### src/rtl/mul_ctrl_pkg.sv
// rtl/mul_ctrl_pkg.sv - shared states and constants for the multiplier sequencer
package mul_ctrl_pkg;

    localparam int NREQ = 2;

    typedef enum logic [2:0] {
        IDLE,
        LOAD,
        RUN,
        CAP,
        RESP
    } state_t;

endpackage

### src/rtl/rr_arb2.sv
// rtl/rr_arb2.sv - two-input round-robin arbiter, pointer marks the preferred requester
module rr_arb2 (
    input  logic [1:0] valid,
    input  logic       ptr,
    input  logic       en,
    output logic [1:0] gnt,
    output logic       winner
);

    always_comb begin
        winner = valid[ptr] ? ptr : ~ptr;
        gnt    = 2'b00;
        if (en && (valid != 2'b00)) begin
            gnt[winner] = 1'b1;
        end
    end

endmodule

### src/rtl/signed_mul_seq_arb.sv
// rtl/signed_mul_seq_arb.sv - arbitrates two requesters onto one right-shift signed multiplier
module signed_mul_seq_arb
    import mul_ctrl_pkg::*;
#(
    parameter int K  = 3,
    parameter int CW = $clog2(K) + 1
) (
    input  logic                clk,
    input  logic                rst,
    input  logic [NREQ-1:0]     req_valid,
    output logic [NREQ-1:0]     req_ready,
    input  logic [NREQ*K-1:0]   req_a,
    input  logic [NREQ*K-1:0]   req_b,
    output logic [NREQ-1:0]     rsp_valid,
    input  logic [NREQ-1:0]     rsp_ready,
    output logic [2*K-1:0]      rsp_product,
    output logic                mul_start,
    output logic                mul_sel,
    output logic                mul_done,
    output logic [K-1:0]        mul_m_cand,
    output logic [K-1:0]        mul_m_ier,
    input  logic [2*K:0]        mul_result
);

    state_t          state, state_n;
    logic            rr_ptr;
    logic [CW-1:0]   count;
    logic [K-1:0]    a_q, b_q;
    logic            grant_q;
    logic [2*K-1:0]  product_q;
    logic [1:0]      arb_gnt;
    logic            arb_win;
    logic            grant_fire;
    logic            unused_result_msb;

    // The datapath's extra guard bit never carries product information.
    assign unused_result_msb = mul_result[2*K];

    rr_arb2 u_arb (
        .valid  (req_valid),
        .ptr    (rr_ptr),
        .en     ((state == IDLE) && !rst),
        .gnt    (arb_gnt),
        .winner (arb_win)
    );

    assign req_ready   = arb_gnt;
    assign grant_fire  = |arb_gnt;
    assign mul_m_cand  = a_q;
    assign mul_m_ier   = b_q;
    assign rsp_product = product_q;

    always_ff @(posedge clk or posedge rst) begin
        if (rst) begin
            state     <= IDLE;
            rr_ptr    <= 1'b0;
            count     <= '0;
            a_q       <= '0;
            b_q       <= '0;
            grant_q   <= 1'b0;
            product_q <= '0;
        end else begin
            state <= state_n;
            if (grant_fire) begin
                a_q     <= arb_win ? req_a[2*K-1:K] : req_a[K-1:0];
                b_q     <= arb_win ? req_b[2*K-1:K] : req_b[K-1:0];
                grant_q <= arb_win;
                rr_ptr  <= ~arb_win;
            end
            if (state == LOAD) begin
                count <= '0;
            end else if (state == RUN) begin
                count <= count + 1'b1;
            end
            if (state == CAP) begin
                product_q <= mul_result[2*K-1:0];
            end
        end
    end

    always_comb begin
        state_n   = state;
        mul_start = 1'b0;
        mul_sel   = 1'b0;
        mul_done  = 1'b0;
        rsp_valid = '0;
        case (state)
            IDLE: begin
                if (grant_fire) begin
                    state_n = LOAD;
                end
            end
            LOAD: begin
                mul_start = 1'b1;
                state_n   = RUN;
            end
            RUN: begin
                // Two's-complement multiplier: the MSB step carries negative weight.
                if (count == CW'(K - 1)) begin
                    mul_sel = b_q[K-1];
                    state_n = CAP;
                end
            end
            CAP: begin
                mul_done = 1'b1;
                state_n  = RESP;
            end
            RESP: begin
                rsp_valid[grant_q] = 1'b1;
                if (rsp_ready[grant_q]) begin
                    state_n = IDLE;
                end
            end
            default: state_n = IDLE;
        endcase
    end

endmodule

### config.mk
export PLATFORM = asap7
export DESIGN_NAME = signed_mul_seq_arb
export DESIGN_NICKNAME = d
export VERILOG_FILES = /design/src/rtl/mul_ctrl_pkg.sv /design/src/rtl/rr_arb2.sv /design/src/rtl/signed_mul_seq_arb.sv
export SDC_FILE = /design/constraint.sdc
export NUM_CORES = 1
export LEC_CHECK = 0
export ABC_AREA = 1
export BUFFER_PORTS_ARGS = -buffer_cell BUFx2_ASAP7_75t_R
export CORE_ASPECT_RATIO = 1.5
export CORE_MARGIN = 2
export CORE_UTILIZATION = 51
export CORNER = WC
export CTS_BUF_LIST = BUFx16f_ASAP7_75t_R
export DETAILED_ROUTE_END_ITERATION = 10
export GPL_TIMING_DRIVEN = 0
export PLACE_DENSITY = 0.88
export SYNTH_ARGS = -nofsm -noshare
export SYNTH_HDL_FRONTEND = slang
export SYNTH_SLANG_ARGS = --single-unit
### constraint.sdc
# times in ps, capacitances in fF
create_clock -name clk -period 375 [get_ports clk]
set_clock_uncertainty 5 [all_clocks]
set_input_delay 75 -clock clk [delete_from_list [all_inputs] [get_ports clk]]
set_output_delay 75 -clock clk [all_outputs]
set_load 10 [all_outputs]
==> results.yml, run 1 <==
placed_design:
  port_buffers: 42
  hpwlAfterDp_um: 338
  place_ws_ps: -82.9
  place.gp.congestion: 0.533
synth:
  synth.avg_cell_area_sq_um: 0.132
  netlist_area_sq_um: 17.6
  yosysTopAreaCell: "DFFASRHQNx1"
  synth_cell_types: 22
  synth_top_area_share_pct: 43.0
  netlist_instances: 134
  synthTopCellsByArea: "DFFASRHQNx1, OAI21x1, NOR2x1"
  ys_ff_latch: 20
  ys_seq_area_share_pct: 43.0
  ys_warn_count: 1
  async_flop_share_pct: 100
  synth_ff_type: "DFFASRHQNx1"
critical_path:
  cp_cell_sequence: "NAND2x1 -> OR3x1 -> BUFx6f -> NOR2x2 -> BUFx6f"
  crit_family: "flip-flops"
  r2r_start: "state[0]"
  slowest_delay_ps: 104
  worst-endpoint-required_ps: 295
  cp-end-kind: "output pin"
  critPathLaunch: "state[0]"
  crit_slowest_cell: "DFFASRHQNx1"
  cp_data_arrival_time_ps: 327
  cpMostUsedCell: "BUFx6f"
  path_class: "register to output pin"
  worst-path-buf-inv: 2
  startpoint_type: "register"
  critical_path.max_fanout: 4
drt:
  vias: 1427
  drtAntennaViolNets: 0
  drt_pass1_iterations: 4
  vias_per_cell: 5.29
  wl_per_cell_um: 1.66
  drt_iter0_drc: 12
  drc: 0
  wl_um: 448
grt:
  grt_max_degree: 14
  grt_pass1_vias: 1372
  grt_overflow_total: 0
  grt_use_total_pct: 5.39
  grt_pass1_wl_um: 686
finish:
  n_fill_cell: 155
  fin_nets: 244
  drive_above_1_share_pct: 39.9
  areaGrowthSynthToFinish_pct: 52.0
  antenna_cells: 0
power:
  leakage_uw: 0.303
  p_int_uw: 228
  ir_drop_uv: 7280
  p_sw_share_pct: 47.8
  switching_power_uw: 210
  clkPwrFrac_pct: 14.6
  powerDensity_mw_per_mm2: 16400
  combPwrFrac_pct: 63.5
  sequentialPowerShare_pct: 21.9
floorplan:
  core_sq_um: 33.0
  rows: 26
  io_pins: 44
  die_area_sq_um: 98.6
  initial_utilization_pct: 53.5
  die_w_um: 8.80
  die_y_um: 11.2
clock_network:
  clk_path_buf_depth: 2
  insertion_delay_ps: 51
  cts_sinks: 20
  cts_made_buffers: 3
  holdBufCountCts: 0
  htree_levels: 1
  tritoncts: "built"
  clock-root-buffer: "BUFx16f"
  clk_pin_slew_worst_paths_ps: 15
status:
  violations: "negative setup slack"
  status: "finished with violations"
timing:
  max_freq_ghz: 2.46
  final.setup.tns_ps: -131
  rsz0062_at_grt: "yes"
  setup_viol: 6
  setup_ws_ps: -32.0
  hold_violations: 0
  slew_viol_final: 0
  fin_crit_ps: 407
  slew_headroom_pct: 72.7
  worst_pin_slew_ps: 87.4
  fin_crit_sh_pct: 109
flow_run:
  max_cap_viol_count: 0
worst_hold_path:
  min_path_type: "primary input to async pin"
-- metrics by stage --
step                      total power, uW  util (%)  cells  hold slack, ps  instance area [sq um]
after floorplan                       291         -    153            54.6                   18.6
after global placement                324      70.3    247            89.6                   23.2
after detailed placement              330      70.3    247            90.6                   23.2
after CTS                             427      79.9    266            42.9                   26.3
after global routing                  451      81.3    270            43.5                   26.8
final                                 439      81.3    270            42.3                   26.8
-- timing repair --
action	in CTS	in global routing
hold endpoints to repair	0	0
cloned	1	0
setup buffers	15	4
gates resized for setup	33	6
pin swaps	6	5
endpoints found under the setup margin	7	12
-- placed cells by master, fill, tap and decap left out --
cell         count
NAND2x1          8
OAI21x1         19
DFFASRHQNx1     20
BUFx3            6
BUFx12f          1
AND2x2           2
INVx4            1
OR2x6            1
INVx2            2
NOR2x1          18
INVx3            4
INVx6            1
INVx1           20
NAND2x2          3
BUFx6f          11
BUFx16f          3
AND3x1          14
AO21x1           6
OAI22x1          2
TIEHIx1         20
OR3x1            2
NAND3x1          2
XNOR2x2          1
NOR2x2           3
XOR2x2           1
BUFx2           47
-- cells by family after synthesis --
| group | count (synthesis) | synth area share, % |
|---|---|---|
| AOI/OAI and AO/OA | 27 | 17.2 |
| xor gates and xnor gates | 2 | 1.82 |
| buffers and inverters | 31 | 10.3 |
| DFF | 20 | 43.0 |
| other | 1 | 0.248 |
| and+or+nand+nor | 53 | 27.4 |
-- synthesized netlist by cell type, types with 2 or more instances --
| master | instances |
|---|---|
| AND3x1 | 14 |
| INVx1 | 23 |
| OAI21x1 | 19 |
| AND2x2 | 2 |
| OAI22x1 | 2 |
| NAND2x1 | 10 |
| NAND3x1 | 2 |
| OR3x1 | 2 |
| NOR2x1 | 21 |
| BUFx6f | 3 |
| AO21x1 | 6 |
| DFFASRHQNx1 | 20 |
-- final cells by class --
class | count | area [sq um] | area share [%]
multi-input combinational | 82 | 8.57 | 32.0
sequential | 20 | 7.58 | 28.3
timing repair buffer | 61 | 5.31 | 19.8
tap | 52 | 1.52 | 5.66
inverter | 26 | 1.33 | 4.95
clock buffer | 3 | 0.962 | 3.59
tie | 20 | 0.875 | 3.26
buffer | 4 | 0.510 | 1.90
timing repair inverter | 1 | 0.0875 | 0.326
clock inverter | 1 | 0.0729 | 0.272
-- routing by layer --
metal / global-route usage (%) / routed length (um) / vias to the layer above
M7: 0 / 0 / -
M6: 0 / 0 / 0
M1: - / - / 564
M2: 9.83 / 150 / 769
M5: 1.88 / 13 / 0
M4: 2.36 / 46 / 15
M3: 11.9 / 237 / 79
-- registers in the layout (all words and copies together) (netlist names) --
register	cells
rr_ptr	1
grant_q	1
state	3
rsp_product	6
mul_m_cand	3
count	3
mul_m_ier	3
-- path summary, 6_finish.rpt --
kind,endpoint,slack [ps],cells past startpoint
setup / recovery,req_ready[0],-32,5
hold / removal,mul_m_ier[0],42,2
setup reg to reg,count[2],9,8
hold reg to reg,mul_m_ier[1],91,3
max in group asynchronous,state[0],263,3
min in group clk,rsp_product[0],52,2
-- worst reg2reg max path, stage delays in order (launching register included) --
cell and delay (ps):
DFFASRHQNx1 110, NAND2x1 41, BUFx6f 34, NOR2x2 15, BUFx2 29, BUFx3 33, INVx3 20, NAND2x2 21
OAI22x1 25
-- power groups by stage --
stage	Sequential, uW	Clock (uW)	Combinational, uW
6_report	96.0	63.8	279
5_1_grt	97.2	65.3	288
4_1_cts	96.3	63.6	267
3_5_place_dp	99.5	0	230
3_3_place_gp	98.2	0	226
2_1_floorplan	97.2	0	194
Power figures use the tool's default switching activity.
==> run 2, diff against run 1 <==
Settings changed: ABC_CLOCK_PERIOD_IN_PS set to 375, CORE_UTILIZATION 51 to 53, CTS_BUF_LIST BUFx16f_ASAP7_75t_R to BUFx8_ASAP7_75t_R, PLACE_DENSITY 0.88 to 0.91.
==> results.yml, run 2 (synthesized netlist as in run 1, its figures left out) <==
finish:
  antenna_cells: 0
  areaGrowthSynthToFinish_pct: 52.1
  final_cell_mix: "BUFx2, DFFASRHQNx1, TIEHIx1"
  n_fill_cell: 128
  fin_nets: 252
  layout_commonest_cell: "BUFx2"
  drive_above_1_share_pct: 42.9
  stdcell_count: 276
  largest_reg_flops: 6
power:
  ir_drop_uv: 6490
  sequentialPowerShare_pct: 22.7
  p_sw_share_pct: 49.9
  leakage_uw: 0.298
  powerDensity_mw_per_mm2: 15500
  p_int_uw: 208
  total_power_uw: 417
  combPwrFrac_pct: 68.1
  clkPwrFrac_pct: 9.1
  switching_power_uw: 208
clock_network:
  cts_made_buffers: 3
  htree_levels: 1
  cts_sinks: 20
  insertion_delay_ps: 63
  holdBufCountCts: 0
  clock-root-buffer: "BUFx8"
  clk_pin_slew_worst_paths_ps: 22
  clk_path_buf_depth: 2
  tritoncts: "built"
timing:
  slew_headroom_pct: 73.6
  rsz0062_at_grt: "yes"
  fin_crit_ps: 417
  worst_pin_slew_ps: 84.4
  setup_viol: 7
  hold_violations: 0
  fin_hold_ws_ps: 21.9
  slew_viol_final: 0
  fin_crit_sh_pct: 111
  setup_ws_ps: -42.3
  max_freq_ghz: 2.40
critical_path:
  critical_path.max_fanout: 3
  r2r_start: "state[0]"
  cp-endpoint: "req_ready[0]"
  startpoint_type: "register"
  path_class: "register to output pin"
  reg2reg_slack_ps: 11
  cp-end-kind: "output pin"
  cp_data_arrival_time_ps: 337
  r2r_cells: 7
  critPathLaunch: "rr_ptr"
  timing.rr.end: "state[2]"
  worst-endpoint-required_ps: 295
drt:
  vias: 1516
  drt_iter0_drc: 46
  wl_per_cell_um: 1.70
  drc: 0
  drt_pass1_iterations: 4
  vias_per_cell: 5.49
  wl_um: 469
  drtAntennaViolNets: 0
placed_design:
  port_buffers: 42
  hpwlAfterDp_um: 332
  place.gp.congestion: 0.538
  dp_cells: 245
worst_hold_path:
  min_path_type: "primary input to async pin"
floorplan:
  die_area_sq_um: 96.4
  io_pins: 44
  initial_utilization_pct: 56.3
  die_w_um: 8.71
  core_sq_um: 31.3
  die_y_um: 11.1
  rows: 25
grt:
  grt_overflow_total: 0
  grt_max_degree: 14
  grt_pass1_wl_um: 691
  grt_pass1_vias: 1475
  grt_use_total_pct: 5.46
flow_run:
  max_cap_viol_count: 0
status:
  violations: "negative setup slack"
  status: "finished with violations"
## run 2: cell types whose count changed in the layout (fill, tap and decap cells not counted)
cell,change
INVx2,+3
BUFx6f,-2
BUFx16f,-3
BUFx2,+7
INVx3,-2
NAND2x1,-1
BUFx3,+3
NAND2x2,+1
BUFx8,+3
INVx1,-1
## run 2: power by group through the flow
| stage | combinational (uW) | clock (uW) | sequential (uW) |
|---|---|---|---|
| 2_1_floorplan | 194 | 0 | 97.2 |
| 3_3_place_gp | 226 | 0 | 98.2 |
| 3_5_place_dp | 230 | 0 | 98.9 |
| 4_1_cts | 270 | 38.3 | 93.5 |
| 5_1_grt | 294 | 40.0 | 95.5 |
| 6_report | 284 | 38.1 | 94.7 |
## run 2: layout make-up
cell class                      instances  area (sq um)  share of cell area, %
Buffer                                  4         0.525                   1.96
Clock buffer                            3         0.525                   1.96
Clock inverter                          1        0.0729                  0.272
Inverter                               26          1.31                   4.89
Multi-Input combinational cell         82          8.63                   32.2
Sequential cell                        20          7.58                   28.2
Tap cell                               50          1.46                   5.43
Tie cell                               20         0.875                   3.26
Timing Repair Buffer                   69          5.77                   21.5
Timing Repair inverter                  1        0.0875                  0.326
## run 2: metal layers
metal / part of all wire (%) / routed length (um) / vias up / track usage [%]
M4: 13 / 63 / 22 / 3.18
M6: 0 / 0 / 0 / 0
M2: 30 / 140 / 799 / 9.02
M3: 53 / 250 / 115 / 12.4
M1: - / - / 580 / -
M7: 0 / 0 / - / 0
M5: 3.2 / 15 / 0 / 1.68
## run 2: critical path: stages (launching register included)
cell and delay, ps:
DFFASRHQNx1 107, BUFx3 45, NAND2x2 21, NAND2x2 24
INVx2 21, NOR2x2 19, BUFx6f 35
## run 2: through the flow
stage | worst slack, ps | util [%] | TNS (ps) | area, sq um
floorplan | 1.37 | - | 0 | 18.6
global placement | -77.3 | 73.8 | -174 | 23.1
detailed placement | -78.8 | 73.8 | -186 | 23.1
CTS | -44.0 | 83.2 | -186 | 26.1
global route | -53.1 | 85.6 | -286 | 26.8
finish | -42.3 | 85.6 | -244 | 26.8
## run 2: worst min-delay path by stage
stage,startpoint,end,slack [ps]
3_5_place_dp,mul_m_ier[1],mul_m_ier[1],90
2_1_floorplan,rst,count[0],55
3_3_place_gp,mul_m_ier[1],mul_m_ier[1],90
6_report,rst,state[0],22
5_1_grt,rst,state[0],21
4_1_cts,rst,rsp_product[5],25
## run 2: repair_timing
item | CTS | global route
gates cloned | 1 | 0
gates resized for setup | 36 | 4
setup endpoints to repair | 7 | 16
endpoints found under the hold margin | 0 | 0
setup buffers | 19 | 8
pin swaps | 7 | 3
==> run 3, diff against run 2 <==
Settings changed: CELL_PAD_IN_SITES_DETAIL_PLACEMENT set to 0, CELL_PAD_IN_SITES_GLOBAL_PLACEMENT set to 1, CORE_MARGIN 2 to not set, CORE_UTILIZATION 53 to 41.
==> results.yml, run 3 (synthesized netlist as in run 1, its figures left out) <==
drt:
  drt_pass1_iterations: 2
  vias: 1381
  route.m3.wl_um: 197
  vias_per_cell: 5.00
  drtAntennaViolNets: 0
  wl_per_cell_um: 1.29
  wl_m4_um: 38
  drc: 0
  drt_iter0_drc: 13
  wl_m2_um: 109
  wl_um: 357
critical_path:
  crit_slowest_cell: "DFFASRHQNx1"
  r2r_start: "state[2]"
  reg2reg_slack_ps: -1
  worst-path-buf-inv: 3
  worst-endpoint-required_ps: 295
  cp_data_arrival_time_ps: 341
  cp-end-kind: "output pin"
  slowest_delay_ps: 91
  r2r_cells: 8
  cpMostUsedCell: "BUFx6f"
  crit_family: "buffers and inverters"
  startpoint_type: "register"
  cp_cell_sequence: "BUFx3 -> NAND2x2 -> OR3x1 -> BUFx6f -> NOR2x2 -> BUFx6f"
  path_class: "register to output pin"
  timing.rr.end: "grant_q"
  critical_path.max_fanout: 3
grt:
  grt_pass1_vias: 1364
  grt_overflow_total: 0
  grt_use_total_pct: 6.25
  grt_pass1_wl_um: 588
  grt_max_degree: 22
finish:
  post-route-util_pct: 64.0
  areaGrowthSynthToFinish_pct: 50.4
  largest_reg_flops: 6
  final_cell_mix: "BUFx2, INVx1, DFFASRHQNx1, TIEHIx1, OAI21x1"
  layout_commonest_cell: "BUFx2"
  n_fill_cell: 224
  fin_nets: 244
  drive_above_1_share_pct: 39.9
  antenna_cells: 0
flow_run:
  max_cap_viol_count: 0
timing:
  setup_ws_ps: -46.3
  fin_crit_sh_pct: 112
  worst_pin_slew_ps: 127
  setup_viol: 12
  hold_violations: 0
  max_freq_ghz: 2.37
  fin_crit_ps: 421
  slew_headroom_pct: 60.5
  slew_viol_final: 0
  rsz0062_at_grt: "yes"
  final.setup.tns_ps: -272
  fin_hold_ws_ps: 18.1
clock_network:
  tritoncts: "built"
  clock-root-buffer: "BUFx8"
  clk_path_buf_depth: 2
  cts_sinks: 20
  insertion_delay_ps: 63
  clk_pin_slew_worst_paths_ps: 23
  htree_levels: 1
  cts_made_buffers: 3
floorplan:
  die_y_um: 10.0
  die_area_sq_um: 73.8
  core_sq_um: 41.4
  rows: 29
  io_pins: 44
  initial_utilization_pct: 42.6
  die_w_um: 7.36
worst_hold_path:
  min_path_type: "primary input to async pin"
placed_design:
  hpwlAfterDp_um: 284
  port_buffers: 42
  place_ws_ps: -79.8
  place.gp.congestion: 0.497
power:
  powerDensity_mw_per_mm2: 15300
  leakage_uw: 0.291
  ir_drop_uv: 6550
status:
  violations: "negative setup slack"
  status: "finished with violations"
run 3: layer usage:
metal | GRT usage, % | part of all wire, %
M7 | 0 | 0
M6 | 0 | 0
M5 | 2.15 | 3.1
M4 | 2.59 | 11
M3 | 13.9 | 55
M2 | 11.5 | 31
run 3: cell type report:
type                            instances  area [sq um]  area share, %
Timing Repair Buffer                   61          5.32           20.1
Multi-Input combinational cell         82          8.60           32.4
Buffer                                  4         0.510           1.92
Sequential cell                        20          7.58           28.6
Inverter                               26          1.27           4.78
Tie cell                               20         0.875           3.30
Timing Repair inverter                  1        0.0875          0.330
Tap cell                               58          1.69           6.37
Clock buffer                            3         0.525           1.98
Clock inverter                          1        0.0729          0.275
run 3: metrics by stage:
stage	instances	total power (uW)	area (sq um)
6_report	276	406	26.5
3_5_place_dp	253	327	23.4
2_1_floorplan	153	291	18.6
4_1_cts	272	401	26.1
5_1_grt	276	420	26.5
3_3_place_gp	253	324	23.4
run 3: where the power goes:
group | internal (uW) | total, uW | switching [uW] | leakage, uW
clock | 22.2 | 37.8 | 15.7 | 0.0110
sequential | 80.7 | 95.4 | 14.6 | 0.0445
combinational | 102 | 273 | 171 | 0.235
total | 205 | 406 | 201 | 0.291
run 3: worst max-delay path by stage:
stage / from / endpoint / slack, ps / cells past startpoint
after floorplan: rst / req_ready[0] / 1 / 6
after global placement: rst / req_ready[1] / -78 / 8
after detailed placement: rst / req_ready[1] / -80 / 8
after CTS: state[2] / req_ready[1] / -49 / 6
after global routing: state[2] / req_ready[0] / -56 / 6
final: state[2] / req_ready[0] / -46 / 6
run 3: timing repair:
item                       4_1_cts  5_1_grt
pin swaps                        7        5
hold buffers                     0        0
setup buffers                   16        3
gates cloned                     0        1
setup endpoints to repair        7       13
hold endpoints to repair         0        0
gates resized for setup         37        3
